File: config.mk
export PLATFORM = ihp-sg13g2
export DESIGN_NAME = yasac_host
export DESIGN_NICKNAME = d
export VERILOG_FILES = /design/src/rtl/yasac_host.sv
export SDC_FILE = /design/constraint.sdc
export NUM_CORES = 1
export LEC_CHECK = 0
export BUFFER_PORTS_ARGS = -buffer_cell sg13g2_buf_2
export CORE_ASPECT_RATIO = 0.8
export CORE_MARGIN = 22
export CORE_UTILIZATION = 25
export DETAILED_ROUTE_END_ITERATION = 8
export GPL_ROUTABILITY_DRIVEN = 0
export PLACE_DENSITY = 0.56
export SLEW_MARGIN = 30
export SYNTH_ARGS = -nofsm -noshare
export SYNTH_HDL_FRONTEND = slang
export SYNTH_SLANG_ARGS = --single-unit
File: constraint.sdc
create_clock -name CLK -period 1.67 [get_ports CLK]
set_input_delay 0.2505 -clock CLK [delete_from_list [all_inputs] [get_ports CLK]]
set_output_delay 0.2505 -clock CLK [all_outputs]
set_load 0.01 [all_outputs]
File: src/rtl/yasac_host.sv
// yasac_host: host-side run controller for a YASAC processor.
// Resets the core, loads input ports, starts it and waits for RDY under a watchdog.
module yasac_host #(
  parameter int unsigned SETTLE      = 3,
  parameter int unsigned TIMEOUT_CYC = 1000,
  parameter int unsigned CW          = 16
) (
  input  logic          CLK,
  input  logic          RESET,
  input  logic          GO,
  input  logic [63:0]   IN_BUS,
  input  logic          CPU_RDY,
  input  logic [63:0]   CPU_OUT,
  output logic          CPU_RESET,
  output logic          CPU_START,
  output logic [63:0]   CPU_IN,
  output logic          BUSY,
  output logic          DONE,
  output logic          TIMEOUT,
  output logic [63:0]   CAP,
  output logic [CW-1:0] CYCLES
);

  localparam logic [2:0] S_IDLE = 3'd0;
  localparam logic [2:0] S_RST  = 3'd1;
  localparam logic [2:0] S_SETL = 3'd2;
  localparam logic [2:0] S_STRT = 3'd3;
  localparam logic [2:0] S_WAIT = 3'd4;
  localparam logic [2:0] S_DONE = 3'd5;

  localparam logic [3:0]    SET_LAST = 4'(SETTLE - 1);
  localparam logic [CW-1:0] TO_LIM   = CW'(TIMEOUT_CYC);
  localparam logic [CW-1:0] CNT_ONE  = CW'(1);

  logic [2:0]    state_q, state_d;
  logic [3:0]    set_q, set_d;
  logic [CW-1:0] cnt_q, cnt_d;
  logic          arm_q, arm_d;
  logic          rst_q, rst_d;
  logic          start_q, start_d;
  logic [63:0]   cin_q, cin_d;
  logic          busy_q, busy_d;
  logic          done_q, done_d;
  logic          to_q, to_d;
  logic [63:0]   cap_q, cap_d;
  logic [CW-1:0] cyc_q, cyc_d;
  logic [CW-1:0] cnt_inc;

  assign cnt_inc = (cnt_q == '1) ? cnt_q : cnt_q + CNT_ONE;

  always_comb begin
    state_d = state_q;
    set_d   = set_q;
    cnt_d   = cnt_q;
    arm_d   = arm_q;
    rst_d   = 1'b0;
    start_d = 1'b0;
    cin_d   = cin_q;
    busy_d  = busy_q;
    done_d  = done_q;
    to_d    = to_q;
    cap_d   = cap_q;
    cyc_d   = cyc_q;
    unique case (state_q)
      S_IDLE, S_DONE: begin
        if (GO) begin
          state_d = S_RST;
          cin_d   = IN_BUS;
          rst_d   = 1'b1;
          busy_d  = 1'b1;
          done_d  = 1'b0;
          to_d    = 1'b0;
        end
      end
      S_RST: begin
        state_d = S_SETL;
        set_d   = '0;
      end
      S_SETL: begin
        if (set_q == SET_LAST) begin
          state_d = S_STRT;
          start_d = 1'b1;
        end else begin
          set_d = set_q + 4'd1;
        end
      end
      S_STRT: begin
        // RDY must be seen low after START before a high counts
        arm_d   = ~CPU_RDY;
        cnt_d   = '0;
        state_d = S_WAIT;
      end
      S_WAIT: begin
        cnt_d = cnt_inc;
        if (!CPU_RDY) arm_d = 1'b1;
        if (arm_q && CPU_RDY) begin
          state_d = S_DONE;
          cap_d   = CPU_OUT;
          cyc_d   = cnt_inc;
          to_d    = 1'b0;
          done_d  = 1'b1;
          busy_d  = 1'b0;
        end else if (cnt_inc == TO_LIM) begin
          state_d = S_DONE;
          cyc_d   = TO_LIM;
          to_d    = 1'b1;
          done_d  = 1'b1;
          busy_d  = 1'b0;
        end
      end
      default: begin
        state_d = S_IDLE;
        busy_d  = 1'b0;
        done_d  = 1'b0;
      end
    endcase
  end

  always_ff @(posedge CLK or negedge RESET) begin
    if (!RESET) begin
      state_q <= S_IDLE;
      set_q   <= '0;
      cnt_q   <= '0;
      arm_q   <= 1'b0;
      rst_q   <= 1'b0;
      start_q <= 1'b0;
      cin_q   <= '0;
      busy_q  <= 1'b0;
      done_q  <= 1'b0;
      to_q    <= 1'b0;
      cap_q   <= '0;
      cyc_q   <= '0;
    end else begin
      state_q <= state_d;
      set_q   <= set_d;
      cnt_q   <= cnt_d;
      arm_q   <= arm_d;
      rst_q   <= rst_d;
      start_q <= start_d;
      cin_q   <= cin_d;
      busy_q  <= busy_d;
      done_q  <= done_d;
      to_q    <= to_d;
      cap_q   <= cap_d;
      cyc_q   <= cyc_d;
    end
  end

  assign CPU_RESET = rst_q;
  assign CPU_START = start_q;
  assign CPU_IN    = cin_q;
  assign BUSY      = busy_q;
  assign DONE      = done_q;
  assign TIMEOUT   = to_q;
  assign CAP       = cap_q;
  assign CYCLES    = cyc_q;

endmodule

File: ihp-sg13g2_excerpts/config.mk
# Excerpt of ihp-sg13g2/config.mk
# The design's config.mk overrides what is set with ?=.
export DONT_USE_CELLS += \
sg13g2_lgcp_1 \
sg13g2_sighold \
sg13g2_slgcp_1 \
sg13g2_dfrbp_2
export IO_PLACER_V ?= Metal2
export IO_PLACER_H ?= Metal3
export MIN_ROUTING_LAYER    ?= Metal2
export MAX_ROUTING_LAYER    ?= Metal5
File: ihp-sg13g2_excerpts/tech.lef
# Excerpt of ihp-sg13g2/lef/sg13g2_tech.lef
LAYER Metal2
  TYPE ROUTING ;
  DIRECTION VERTICAL ;
  PITCH 0.48 ;
  WIDTH 0.20 ;
END Metal2
LAYER Metal3
  TYPE ROUTING ;
  DIRECTION HORIZONTAL ;
  PITCH 0.42 ;
  WIDTH 0.20 ;
END Metal3
LAYER Metal4
  TYPE ROUTING ;
  DIRECTION VERTICAL ;
  PITCH 0.48 ;
  WIDTH 0.20 ;
END Metal4
LAYER Metal5
  TYPE ROUTING ;
  DIRECTION HORIZONTAL ;
  PITCH 0.42 ;
  WIDTH 0.20 ;
END Metal5
# Excerpt of ihp-sg13g2/lef/sg13g2_stdcell.lef
SITE CoreSite
  CLASS CORE ;
  SIZE 0.48 BY 3.78 ;
END CoreSite
File: ihp-sg13g2_excerpts/setRC.tcl
# Excerpt of ihp-sg13g2/setRC.tcl
# kohm/um and pF/um, for estimates until the routed wires are extracted.
set_layer_rc -layer Metal2 -resistance 2.53519E-03 -capacitance 1.69121E-04
set_layer_rc -layer Metal3 -resistance 1.54329E-03 -capacitance 1.82832E-04
set_layer_rc -layer Metal4 -resistance 6.31424E-04 -capacitance 1.66454E-04
set_layer_rc -layer Metal5 -resistance 6.84051E-04 -capacitance 8.57431E-05
set_wire_rc -signal -resistance 2.07259E-03 -capacitance 1.73072E-04
set_wire_rc -clock -resistance 2.48603E-03 -capacitance 1.44812E-04
File: ihp-sg13g2_excerpts/cells.lib
/* Excerpt of the cell library that the flow read, with its values unchanged. It holds, for a
   selection of cell families, the type with the most total area after synthesis of the first run.
   Some cells of the worst setup path after layout of the first run are included. Delay tables are
   given for some arcs of that path, cut to the rows and columns near its slews and loads. Of an
   arc's conditions, only those that set its delay on the path are kept. The other tables are
   samples, cut to their first index points. Other cells, attributes and tables are omitted. */
/* ihp-sg13g2/lib/sg13g2_stdcell_typ_1p20V_25C.lib */
library (sg13g2_stdcell_typ_1p20V_25C) {
  delay_model : table_lookup;
  capacitive_load_unit (1,pf);
  leakage_power_unit : "1pW";
  time_unit : "1ns";
  voltage_unit : "1V";
  nom_temperature : 25;
  nom_voltage : 1.2;
  operating_conditions (sg13g2_stdcell_typ_1p20V_25C) {
    process : 1;
    temperature : 25;
    voltage : 1.2;
  }
  power_lut_template (POWER_7x7ds1) {
    variable_1 : input_transition_time;
    variable_2 : total_output_net_capacitance;
  }
  lu_table_template (TIMING_DELAY_7x7ds1) {
    variable_1 : input_net_transition;
    variable_2 : total_output_net_capacitance;
  }
  power_lut_template (passive_POWER_7x1ds1) {
    variable_1 : input_transition_time;
  }
  cell (sg13g2_a21oi_1) {
    area : 9.072;
    cell_leakage_power : 114.477;
    pin (Y) {
      direction : "output";
      function : "!((A1*A2)+B1)";
    }
    pin (A1) {
      direction : "input";
      capacitance : 0.00301392;
    }
    pin (A2) {
      direction : "input";
      capacitance : 0.00304949;
    }
    pin (B1) {
      direction : "input";
      capacitance : 0.00287829;
    }
  }
  cell (sg13g2_and2_1) {
    area : 9.072;
    pin (X) {
      direction : "output";
      function : "(A*B)";
      timing () {
        related_pin : "B";
        timing_sense : positive_unate;
        timing_type : combinational;
        cell_rise (TIMING_DELAY_7x7ds1) {
          index_1 ("0.0186, 0.0966");
          index_2 ("0.039, 0.0648");
          values ( \
            "0.183297, 0.254913", \
            "0.21506, 0.286705" \
          );
        }
      }
    }
    pin (A) {
      direction : "input";
      capacitance : 0.00254256;
    }
    pin (B) {
      direction : "input";
      capacitance : 0.00253612;
    }
  }
  cell (sg13g2_buf_8) {
    area : 23.5872;
    pin (X) {
      direction : "output";
      function : "A";
      timing () {
        related_pin : "A";
        timing_sense : positive_unate;
        timing_type : combinational;
        cell_rise (TIMING_DELAY_7x7ds1) {
          index_1 ("0.0966, 0.174, 0.3294");
          index_2 ("0.001, 0.1872");
          values ( \
            "0.0936785, 0.167695", \
            "0.118276, 0.194256", \
            "0.153844, 0.234287" \
          );
        }
      }
    }
    pin (A) {
      direction : "input";
      capacitance : 0.00856578;
    }
  }
  cell (sg13g2_dfrbpq_1) {
    area : 48.9888;
    cell_leakage_power : 510.516;
    pin (Q) {
      direction : "output";
      function : "IQ";
      timing () {
        related_pin : "CLK";
        timing_sense : non_unate;
        timing_type : rising_edge;
        cell_rise (TIMING_DELAY_7x7ds1) {
          index_1 ("0.0186, 0.0966");
          index_2 ("0.001, 0.0234");
          values ( \
            "0.156312, 0.221556", \
            "0.193883, 0.259702" \
          );
        }
      }
    }
    pin (CLK) {
      direction : "input";
      capacitance : 0.00276968;
      internal_power () {
        rise_power (passive_POWER_7x1ds1) {
          index_1 ("0.0186, 0.0966, 0.174");
          values ( \
            "0.0110468, 0.0106605, 0.0106869" \
          );
        }
      }
    }
    pin (D) {
      direction : "input";
      capacitance : 0.00141962;
    }
    pin (RESET_B) {
      direction : "input";
      capacitance : 0.00508666;
    }
    ff (IQ,IQN) {
      clear : "RESET_B'";
      clocked_on : "CLK";
      next_state : "D";
    }
  }
  cell (sg13g2_mux2_1) {
    area : 18.144;
    cell_leakage_power : 246.339;
    pin (X) {
      direction : "output";
      function : "(!S*A0)+(S*A1)";
      timing () {
        related_pin : "S";
        timing_sense : negative_unate;
        timing_type : combinational;
        when : "(A0 * !A1)";
        cell_fall (TIMING_DELAY_7x7ds1) {
          index_1 ("0.174, 0.3294, 0.6408");
          index_2 ("0.001, 0.0234, 0.039");
          values ( \
            "0.193266, 0.259153, 0.295551", \
            "0.223782, 0.289763, 0.326061", \
            "0.268417, 0.334422, 0.370815" \
          );
        }
      }
      internal_power () {
        related_pin : "S";
        rise_power (POWER_7x7ds1) {
          index_1 ("0.0186, 0.0966");
          index_2 ("0.001, 0.0234, 0.039");
          values ( \
            "0.00907677, 0.00945737, 0.00948487", \
            "0.00898543, 0.00934673, 0.00940513" \
          );
        }
      }
    }
    pin (A0) {
      direction : "input";
      capacitance : 0.00278055;
    }
    pin (A1) {
      direction : "input";
      capacitance : 0.00288461;
    }
    pin (S) {
      direction : "input";
      capacitance : 0.00505031;
    }
  }
  cell (sg13g2_o21ai_1) {
    area : 9.072;
    cell_leakage_power : 126.64;
    pin (Y) {
      direction : "output";
      function : "!((A1+A2)*B1)";
    }
    pin (A1) {
      direction : "input";
      capacitance : 0.00337155;
    }
    pin (A2) {
      direction : "input";
      capacitance : 0.0033406;
    }
    pin (B1) {
      direction : "input";
      capacitance : 0.00320963;
    }
  }
}
The excerpt's cells in the synthesized netlist of the first run:

Cells by type
* dfrbpq_1: number 173, total area 8475.1 um2
* mux2_1: number 129, total area 2340.6 um2
* o21ai_1: number 46, total area 417.3 um2
* a21oi_1: number 27, total area 244.9 um2
* buf_8: number 4, total area 94.3 um2
* and2_1: number 5, total area 45.4 um2
* other types (29): number 199, total area 1814.0 um2
* total: number 583, total area 13431.6 um2

Slew, load and delay along the final worst setup path of the first run:

Loads are pin plus wire capacitance. Wire resistance can move a delay away from a plain table lookup.

* path type: register to register
* launch clock arrival: 0.3653 ns

Arcs
* dfrbpq_1: arc CLK->Q, edge in and out rise->rise, wire delay to the input 0.0000 ns, input transition 0.0272 ns, load capacitance 0.0073 pF, arc delay 0.1787 ns
* buf_1: arc A->X, edge in and out rise->rise, wire delay to the input 0.0001 ns, input transition 0.0398 ns, load capacitance 0.0401 pF, arc delay 0.1710 ns
* xnor2_1: arc B->Y, edge in and out rise->rise, wire delay to the input 0.0004 ns, input transition 0.1684 ns, load capacitance 0.0033 pF, arc delay 0.1272 ns
* and2_1: arc B->X, edge in and out rise->rise, wire delay to the input 0.0000 ns, input transition 0.0814 ns, load capacitance 0.0600 pF, arc delay 0.2662 ns
* buf_8: arc A->X, edge in and out rise->rise, wire delay to the input 0.0014 ns, input transition 0.2489 ns, load capacitance 0.0516 pF, arc delay 0.1559 ns
* buf_4: arc A->X, edge in and out rise->rise, wire delay to the input 0.0021 ns, input transition 0.0468 ns, load capacitance 0.0106 pF, arc delay 0.0938 ns
* buf_1: arc A->X, edge in and out rise->rise, wire delay to the input 0.0000 ns, input transition 0.0290 ns, load capacitance 0.0558 pF, arc delay 0.2097 ns
* mux2_1: arc S->X, edge in and out rise->fall, wire delay to the input 0.0003 ns, input transition 0.2312 ns, load capacitance 0.0040 pF, arc delay 0.2132 ns

* arrival: 1.7853 ns
* required time: 1.9323 ns
* setup slack: 0.1470 ns

==> results by group, run 1 <==
Timing
  – RSZ-0062 raised after global routing: false
  – Post-route clock period utilization: 91.2%
  – Final Hold Viols: 0
  – Worst Tran Pin Value: 0.280 ns
  – Setup_tns: 0 ns
  – Max-fanout violation count: 1
  – Final hold slack: 0.0587 ns
  – Minimum clock period after layout: 1.52 ns
  – Fmax: 0.657 GHz
  – Slew margin rel.: 88.8%
  – Post-route setup slack: 0.147 ns
  – Setup Skew: 0.0254 ns
  – Setup violators final: 0
  – Final Slew Violations: 0

Synthesis
  – Yosys warning count: 1
  – Library cells used by synthesis: 35
  – Post-Synthesis Cells: 583
  – Most used flip-flop cell after synthesis: dfrbpq_1
  – Post-Synthesis Cell Area: 13400 sq um
  – Net Count, Synth: 715
  – Post-synthesis sequential area ratio: 63.1%
  – Syn avg cell area: 23.0 sq um
  – Yosys reg bits: 173

Min path
  – HP Class: input port to flip-flop
  – Hold Startpoint: IN_BUS[1]
  – Min-Delay Path Depth: 2
  – Hold Path End: CPU_IN[1]

Route
  – Starting DRC count in detailed routing: 229
  – Routed WL: 34.9 mm
  – Wl on Metal2: 17.8 mm
  – Metal4 Wirelength: 97 microns
  – Metal3 routed WL: 17.0 mm
  – Antenna-violating nets left: 0
  – Vias/cell: 5.82
  – Routed len/inst: 34.9 microns
  – Pre-antenna DRT Iters: 4
  – DRC: 0
  – Total vias in the final route: 5828

Setup path
  – Critical path buffer and inverter count: 4
  – Setup CP Type: flip-flop to flip-flop
  – Worst R2R Path Depth: 7
  – Critical path required time: 1.93 ns
  – Crit path DAT: 1.79 ns
  – Worst r2r src: state_q[0]
  – Cell family with the largest share of critical-path delay: buffers and inverters
  – Crit end category: flip-flop
  – Crit-path most repeated cell: buf_1
  – Max FO, Critical Path: 8
  – Crit path cell chain: buf_1 > xnor2_1 > and2_1 > buf_8 > buf_4 > buf_1 > mux2_1
  – R2R setup slack: 0.15 ns
  – CP max-delay cell: and2_1
  – Worst r2r dst: CPU_IN[38]
  – CP peak stage delay: 0.27 ns
  – Worst setup SP type: flip-flop

Floorplan
  – Initial Util: 25.4%
  – # Taps: 0
  – I/O pin cnt: 281
  – Die height: 251 microns
  – Chip width: 303 microns
  – Area of the die: 76200 sq um
  – Num rows: 54
  – CORE AREA: 52800 sq um

Placed design
  – Buffers added on ports: 280
  – DP Cell Count: 903
  – Dpl ws: 0.0674 ns
  – Post-DP HPWL: 26.6 mm
  – Placed cell areas: 16200 sq um

Finish
  – Area delta synth->final: 36.7%
  – Fin area: 18400 sq um
  – Layout cell share with drive strength beyond 1: 35.1%
  – N_diodes: 0
  – Most frequent cells in the layout: buf_2 (291), dfrbpq_1 (173), mux2_1 (129), buf_1 (70), o21ai_1 (46)
  – Commonest non-fill, non-tap cell in the layout: buf_2
  – Final #Nets: 1122
  – Post-Layout Cell Count: 1001

Clock network
  – Clock sink count: 173
  – Clock root buffer: buf_8
  – Worst skew pair latency: 0.39 ns
  – CTS tree: done
  – Clock transition at the registers of the reported paths: 0.03 ns
  – Clock buffer depth: 3
  – CTS H-Tree Depth: 5
  – TritonCTS Buffers: 49

Flow run
  – Max Cap Viol: 0

Run status
  – Status: complete, but fails checks
  – Violated checks: fanout limit

Pwr
  – Logic gate share of total power: 23.7%
  – Switch Pwr: 3.84 mW
  – Pwr Density: 919 nW/um^2
  – Total internal power: 13.0 mW
  – Sw Ratio: 22.7%
  – Reg power frac: 50.8%
  – Clock share of power: 25.4%
  – VDD IR-drop max: 0.00879 V
  – Leak pwr: 2300 nW

Global route
  – GRT Overall Usage: 5.59%
  – GRT overflow: 0
  – Pin count of the biggest net entering global routing: 17
  – Global-route wire length before repair: 47.6 mm
  – Antenna violations before repair: 0
  – Vias in the first global route: 6263
flip-flops by register name (all words and copies together), names as in the netlist:
name       flops
CAP           64
CPU_IN        64
CYCLES        16
cnt_q         16
set_q          4
state_q        3
BUSY           1
CPU_RESET      1
CPU_START      1
DONE           1
TIMEOUT        1
arm_q          1
power by group through the flow:
stage / logic [mW] / clock network (mW) / registers, mW
floorplan: 1.76 / 0 / 8.84
global placement: 3.99 / 0 / 8.61
finish: 4.00 / 4.30 / 8.58
CTS: 4.01 / 4.36 / 8.58
detailed placement: 3.99 / 0 / 8.62
global route: 4.34 / 4.57 / 8.73
metrics by stage:
| step | utilization [%] | total power, mW |
|---|---|---|
| 6_report | 34.8 | 16.9 |
| 5_1_grt | 34.8 | 17.6 |
| 3_3_place_gp | 30.7 | 12.6 |
| 2_1_floorplan | - | 10.6 |
| 4_1_cts | 33.7 | 16.9 |
| 3_5_place_dp | 30.7 | 12.6 |
routing by layer:
metal,vias to the layer above,share of wire (%),global-route usage (%)
Metal3,44,49,10.4
Metal4,2,0.28,0
Metal2,2770,51,12.1
Metal1,3012,-,-
Metal5,-,0.011,0
how the worst max path moves through the flow:
| stage | from | endpoint | slack, ns | cells past startpoint |
|---|---|---|---|---|
| final | state_q[0] | CPU_IN[38] | 0.15 | 7 |
| after CTS | state_q[0] | CPU_IN[38] | 0.1 | 7 |
| after floorplan | cnt_q[0] | CYCLES[0] | 0.22 | 8 |
| after detailed placement | GO | CPU_IN[55] | 0.07 | 7 |
| after global placement | GO | CPU_IN[0] | 0.25 | 6 |
| after global routing | state_q[0] | CPU_IN[40] | 0.003 | 7 |
final cells by class:
class,count,area (sq um)
clock inverter,13,70.8
timing repair buffer,401,3810
inverter,18,98.0
clock buffer,49,1500
multi-input combinational,347,4410
sequential,173,8480
fill,3284,34400
synth_stat cells (5+ instances only):
library cell  instances  area [sq um]
nand4_1               7          76.2
nor2_1               31           225
nor3_1                9          81.6
o21ai_1              46           417
dfrbpq_1            173          8480
buf_1                27           196
and2_1                5          45.4
nand2_1              29           210
a21oi_1              27           245
a22oi_1              10           108
mux2_1              129          2340
xnor2_1               9           131
buf_2                13           118
nand3_1              12           109
inv_1                18          98.0
logic make-up after synthesis:
logic type / Yosys count / share of synthesized area, %
mux: 130 / 17.6
flops: 173 / 63.1
buf+inv: 63 / 4.11
xor+xnor: 10 / 1.08
compound gates: 87 / 6.14
simple gates: 120 / 8.00
repair_timing:
item	CTS	global route
resized for setup	0	0
hold buffers	0	36
setup buffers	0	0
hold endpoints to repair	0	36
(Power assumes the default switching activity.)
==> run 2: changes to the inputs <==
- PLACE_DENSITY: 0.56 -> unset
==> run 2 against run 1 <==
Net effect:
- the flow still finishes with violations (fanout limit)
- maximum frequency rose by 2.4%
- worst hold slack better by 0.0085 ns
- cell count is 3.9% lower
==> results by group, run 2 (synthesized netlist as in run 1, its figures left out) <==
Finish
  – Most frequent cells in the layout: buf_2 (295), dfrbpq_1 (173), mux2_1 (129), buf_1 (61), o21ai_1 (46)
  – FF+latch area: 8480 sq um
  – Multi-input logic area: 4410 sq um
  – N_diodes: 0
  – Layout cell share with drive strength beyond 1: 37.1%
  – Commonest non-fill, non-tap cell in the layout: buf_2
  – Post-Layout Cell Count: 962
  – Fin area: 17800 sq um
  – Final #Nets: 1083
  – Area delta synth->final: 32.5%
  – Fill count: 3298

Timing
  – Final Hold Viols: 0
  – Setup violators final: 0
  – Fmax: 0.672 GHz
  – Setup Skew: 0.00669 ns
  – Final Slew Violations: 0
  – Worst Tran Pin Value: 0.304 ns
  – Minimum clock period after layout: 1.49 ns
  – Slew margin rel.: 87.9%
  – Setup_tns: 0 ns
  – RSZ-0062 raised after global routing: false
  – Max-fanout violation count: 1
  – Post-route clock period utilization: 89.1%

Pwr
  – Reg power frac: 51.2%
  – Logic gate share of total power: 23.5%
  – Total internal power: 13.0 mW
  – Total power: 16.8 mW
  – Sw Ratio: 22.5%
  – Clock share of power: 25.4%
  – Pwr Density: 944 nW/um^2
  – Leak pwr: 2330 nW
  – Switch Pwr: 3.78 mW
  – VDD IR-drop max: 0.00984 V

Clock network
  – CTS tree: done
  – TritonCTS Buffers: 49
  – Worst skew pair latency: 0.37 ns
  – Number of hold buffers added after CTS: 0
  – Post-CTS setup buffer count: 0
  – Clock buffer depth: 3
  – Resize count post-CTS: 0
  – Clock root buffer: buf_8
  – Clock transition at the registers of the reported paths: 0.03 ns
  – CTS H-Tree Depth: 5
  – Clock sink count: 173

Placed design
  – Placed cell areas: 16200 sq um
  – Post-DP HPWL: 26.7 mm
  – DP Cell Count: 900
  – Buffers added on ports: 280

Setup path
  – Setup CP Type: flip-flop to flip-flop
  – Critical path buffer and inverter count: 1
  – Crit end category: flip-flop
  – Worst R2R Path Depth: 6
  – Worst setup SP type: flip-flop
  – Max FO, Critical Path: 7
  – Worst r2r dst: CYCLES[13]
  – Worst r2r src: cnt_q[1]
  – Crit path DAT: 1.73 ns
  – CP peak stage delay: 0.25 ns
  – Critical path required time: 1.91 ns
  – CP max-delay cell: dfrbpq_1
  – Cell family with the largest share of critical-path delay: simple AND/OR/NAND/NOR gates
  – R2R setup slack: 0.18 ns
  – Crit path cell chain: nand4_1 > nor4_2 > mux2_2 > nor2b_2 > buf_2 > o21ai_1

Global route
  – Antenna violations before repair: 0
  – GRT overflow: 0
  – Pin count of the biggest net entering global routing: 17
  – Global-route wire length before repair: 47.0 mm
  – GRT Overall Usage: 5.51%
  – Vias in the first global route: 6148

Flow run
  – Max Cap Viol: 0

Route
  – DRC: 0
  – Routed len/inst: 34.4 microns
  – Antenna-violating nets left: 0
  – Total vias in the final route: 5678
  – Routed WL: 33.1 mm
  – Pre-antenna DRT Iters: 4
  – Vias/cell: 5.90
  – Starting DRC count in detailed routing: 238

Min path
  – Min-Delay Path Depth: 2
  – HP Class: input port to flip-flop
  – Hold Startpoint: IN_BUS[37]
  – Hold Path End: CPU_IN[37]

Floorplan
  – Chip width: 303 microns
  – # Taps: 0
  – Initial Util: 25.4%
  – Num rows: 54
  – CORE AREA: 52800 sq um
  – Area of the die: 76200 sq um
  – Die height: 251 microns
  – I/O pin cnt: 281

Run status
  – Status: complete, but fails checks
  – Violated checks: fanout limit
[run 2: metrics by stage]
stage	hold slack [ns]	utilization, %	setup WS [ns]
floorplan	0.286	-	0.218
global placement	0.284	30.7	0.227
detailed placement	0.287	30.7	0.182
CTS	0.0336	33.7	0.170
global route	0.0290	33.7	0.0600
finish	0.0672	33.7	0.183
[run 2: worst register-to-register path, stage delays in order, from the launching register on]
cell      delay (ns)
dfrbpq_1        0.25
nand4_1         0.25
nor4_2          0.23
mux2_2          0.21
nor2b_2         0.19
buf_2           0.15
o21ai_1         0.08
[run 2: final cells by class]
type                    count  share of cell area, %
clock inverters            13                  0.398
clock buffers              49                   8.45
flip-flops and latches    173                   47.6
multi-input cells         347                   24.8
inverters                  18                  0.551
repair buffers            362                   18.2
[run 2: how the worst max path moves through the flow]
| stage | startpoint | endpoint | slack [ns] | cells after the start |
|---|---|---|---|---|
| floorplan | cnt_q[0] | CYCLES[0] | 0.22 | 8 |
| global placement | cnt_q[5] | CYCLES[11] | 0.23 | 6 |
| detailed placement | cnt_q[5] | CYCLES[13] | 0.18 | 6 |
| CTS | cnt_q[5] | CYCLES[13] | 0.17 | 6 |
| global route | cnt_q[5] | CYCLES[13] | 0.06 | 6 |
| finish | cnt_q[1] | CYCLES[13] | 0.18 | 6 |
[run 2: metal layers]
| layer | share of wire, % | vias up | routed length [microns] | global-route usage (%) |
|---|---|---|---|---|
| Metal1 | - | 2926 | - | - |
| Metal2 | 49 | 2677 | 16200 | 12.3 |
| Metal4 | 1.4 | 0 | 469 | 0 |
| Metal5 | 0 | - | 0 | 0 |
| Metal3 | 50 | 75 | 16400 | 9.99 |
[run 2: power by group through the flow]
stage	clock network [mW]	registers [mW]	logic (mW)
after floorplan	0	8.84	1.76
after global placement	0	8.62	3.98
after detailed placement	0	8.65	3.99
after CTS	4.33	8.62	4.01
after global routing	4.52	8.75	4.27
final	4.26	8.60	3.94
==> run 3: changes to the inputs <==
- CORE_ASPECT_RATIO: 0.8 -> 1.25
==> run 3 against run 2 <==
Net effect:
- clock skew rose by 0.0024 ns
- largest power group unchanged
- via count fell by 0.77%
- count of clock-buffer cells in the layout did not move
- design area barely moved
- combinational power rose by 2%
- utilization fell by 0.20 points
- the run still ends with fanout limit unresolved
- sequential power barely moved
- global-route usage rose by 0.24 points
==> results by group, run 3 (synthesized netlist as in run 1, its figures left out) <==
Timing
  – Minimum clock period after layout: 1.55 ns
  – Final Slew Violations: 0
  – Final Hold Viols: 0
  – Setup_tns: 0 ns
  – RSZ-0062 raised after global routing: false
  – Post-route clock period utilization: 92.6%
  – Max-fanout violation count: 1
  – Worst Tran Pin Value: 0.293 ns
  – Setup Skew: 0.00910 ns
  – Fmax: 0.647 GHz
  – Setup violators final: 0
  – Slew margin rel.: 88.3%

Route
  – Vias/cell: 5.85
  – Metal3 routed WL: 15.6 mm
  – Wl on Metal2: 17.9 mm
  – Total vias in the final route: 5634
  – Antenna-violating nets left: 0
  – Routed len/inst: 35.2 microns
  – Starting DRC count in detailed routing: 250
  – Pre-antenna DRT Iters: 4
  – Routed WL: 33.9 mm
  – Metal4 Wirelength: 411 microns
  – DRC: 0

Clock network
  – Worst skew pair latency: 0.38 ns
  – Clock buffer depth: 3
  – CTS H-Tree Depth: 5
  – CTS tree: done
  – Clock transition at the registers of the reported paths: 0.03 ns
  – Clock sink count: 173
  – Number of hold buffers added after CTS: 0
  – Post-CTS setup buffer count: 0
  – Resize count post-CTS: 0
  – Clock root buffer: buf_8
  – TritonCTS Buffers: 49

Placed design
  – Placed cell areas: 16200 sq um
  – DP Cell Count: 901
  – Buffers added on ports: 280
  – Post-DP HPWL: 27.1 mm

Setup path
  – Crit path cell chain: nand4_1 > nor4_2 > mux2_2 > nor2b_2 > buf_1 > o21ai_1
  – Setup CP Type: flip-flop to flip-flop
  – CP peak stage delay: 0.28 ns
  – R2R setup slack: 0.12 ns
  – Critical path required time: 1.91 ns
  – Crit end category: flip-flop
  – CP max-delay cell: nand4_1
  – Worst R2R Path Depth: 6
  – Max FO, Critical Path: 7
  – Worst setup SP type: flip-flop
  – Crit path DAT: 1.79 ns
  – Worst r2r dst: CYCLES[11]
  – Worst r2r src: cnt_q[1]

Min path
  – Min-Delay Path Depth: 2
  – HP Class: input port to flip-flop
  – Hold Startpoint: CPU_OUT[51]
  – Hold Path End: CAP[51]

Pwr
  – VDD IR-drop max: 0.0131 V
  – Leak pwr: 2330 nW
  – Total power: 16.9 mW
  – Pwr Density: 947 nW/um^2

Finish
  – Fin area: 17800 sq um
  – Post-Layout Cell Count: 963
  – Commonest non-fill, non-tap cell in the layout: buf_2
  – Final #Nets: 1084
  – N_diodes: 0
  – Most frequent cells in the layout: buf_2 (299), dfrbpq_1 (173), mux2_1 (129), buf_1 (58), o21ai_1 (46)
  – Layout cell share with drive strength beyond 1: 37.5%
  – Area delta synth->final: 32.6%

Global route
  – GRT overflow: 0
  – Global-route wire length before repair: 48.4 mm
  – Antenna violations before repair: 0
  – GRT Overall Usage: 5.75%
  – Pin count of the biggest net entering global routing: 17
  – Vias in the first global route: 6042

Floorplan
  – CORE AREA: 53200 sq um
  – I/O pin cnt: 281
  – Area of the die: 76200 sq um
  – Num rows: 68
  – Initial Util: 25.3%
  – Die height: 303 microns
  – # Taps: 0
  – Chip width: 251 microns

Run status
  – Violated checks: fanout limit
  – Status: complete, but fails checks

Flow run
  – Max Cap Viol: 0
-- run 3: changes by cell type in the layout (fill, tap and decap cells not counted) --
cell	delta
buf_1	-3
buf_2	+4
-- run 3: per-stage QoR --
stage	setup slack [ns]	hold WS (ns)	utilization, %
after CTS	0.120	0.0186	33.5
after global routing	0.0415	0.0105	33.5
after detailed placement	0.147	0.288	30.5
final	0.124	0.0606	33.5
after floorplan	0.218	0.286	-
after global placement	0.192	0.286	30.5
-- run 3: worst max-delay path, delay by kind of cell, from the launching register on --
kind                   cells  cell delay, ns
buffers and inverters      1            0.18
DFF                        1            0.26
muxes                      1            0.20
AOI/OAI and AO/OA          1            0.10
and+or+nand+nor            3            0.69
-- run 3: area by class of cell --
type,count,area (sq um)
inverter,18,98.0
sequential,173,8480
clock inverter,13,70.8
fill,3396,35400
timing repair buffer,363,3260
clock buffer,49,1500
multi-input combinational,347,4410
-- run 3: metal layers --
layer	vias up	global-route usage, %	share of wire, %
Metal3	48	9.18	46
Metal4	0	0.107	1.2
Metal5	-	0	0
Metal1	2936	-	-
Metal2	2650	14.2	53
-- run 3: worst max-delay path by stage --
stage               startpoint    endpoint  slack [ns]  cells after the start
floorplan             cnt_q[0]   CYCLES[0]        0.22                      8
global placement      cnt_q[1]   CYCLES[0]        0.19                      6
detailed placement    cnt_q[1]   CYCLES[0]        0.15                      6
CTS                   cnt_q[1]  CYCLES[11]        0.12                      6
global route          cnt_q[1]   CYCLES[0]        0.04                      6
finish                cnt_q[1]  CYCLES[11]        0.12                      6
-- run 3: power by group --
part / switching, mW / internal, mW
Clock: 1.39 / 2.87
Combinational: 1.86 / 2.16
Sequential: 0.602 / 8.00
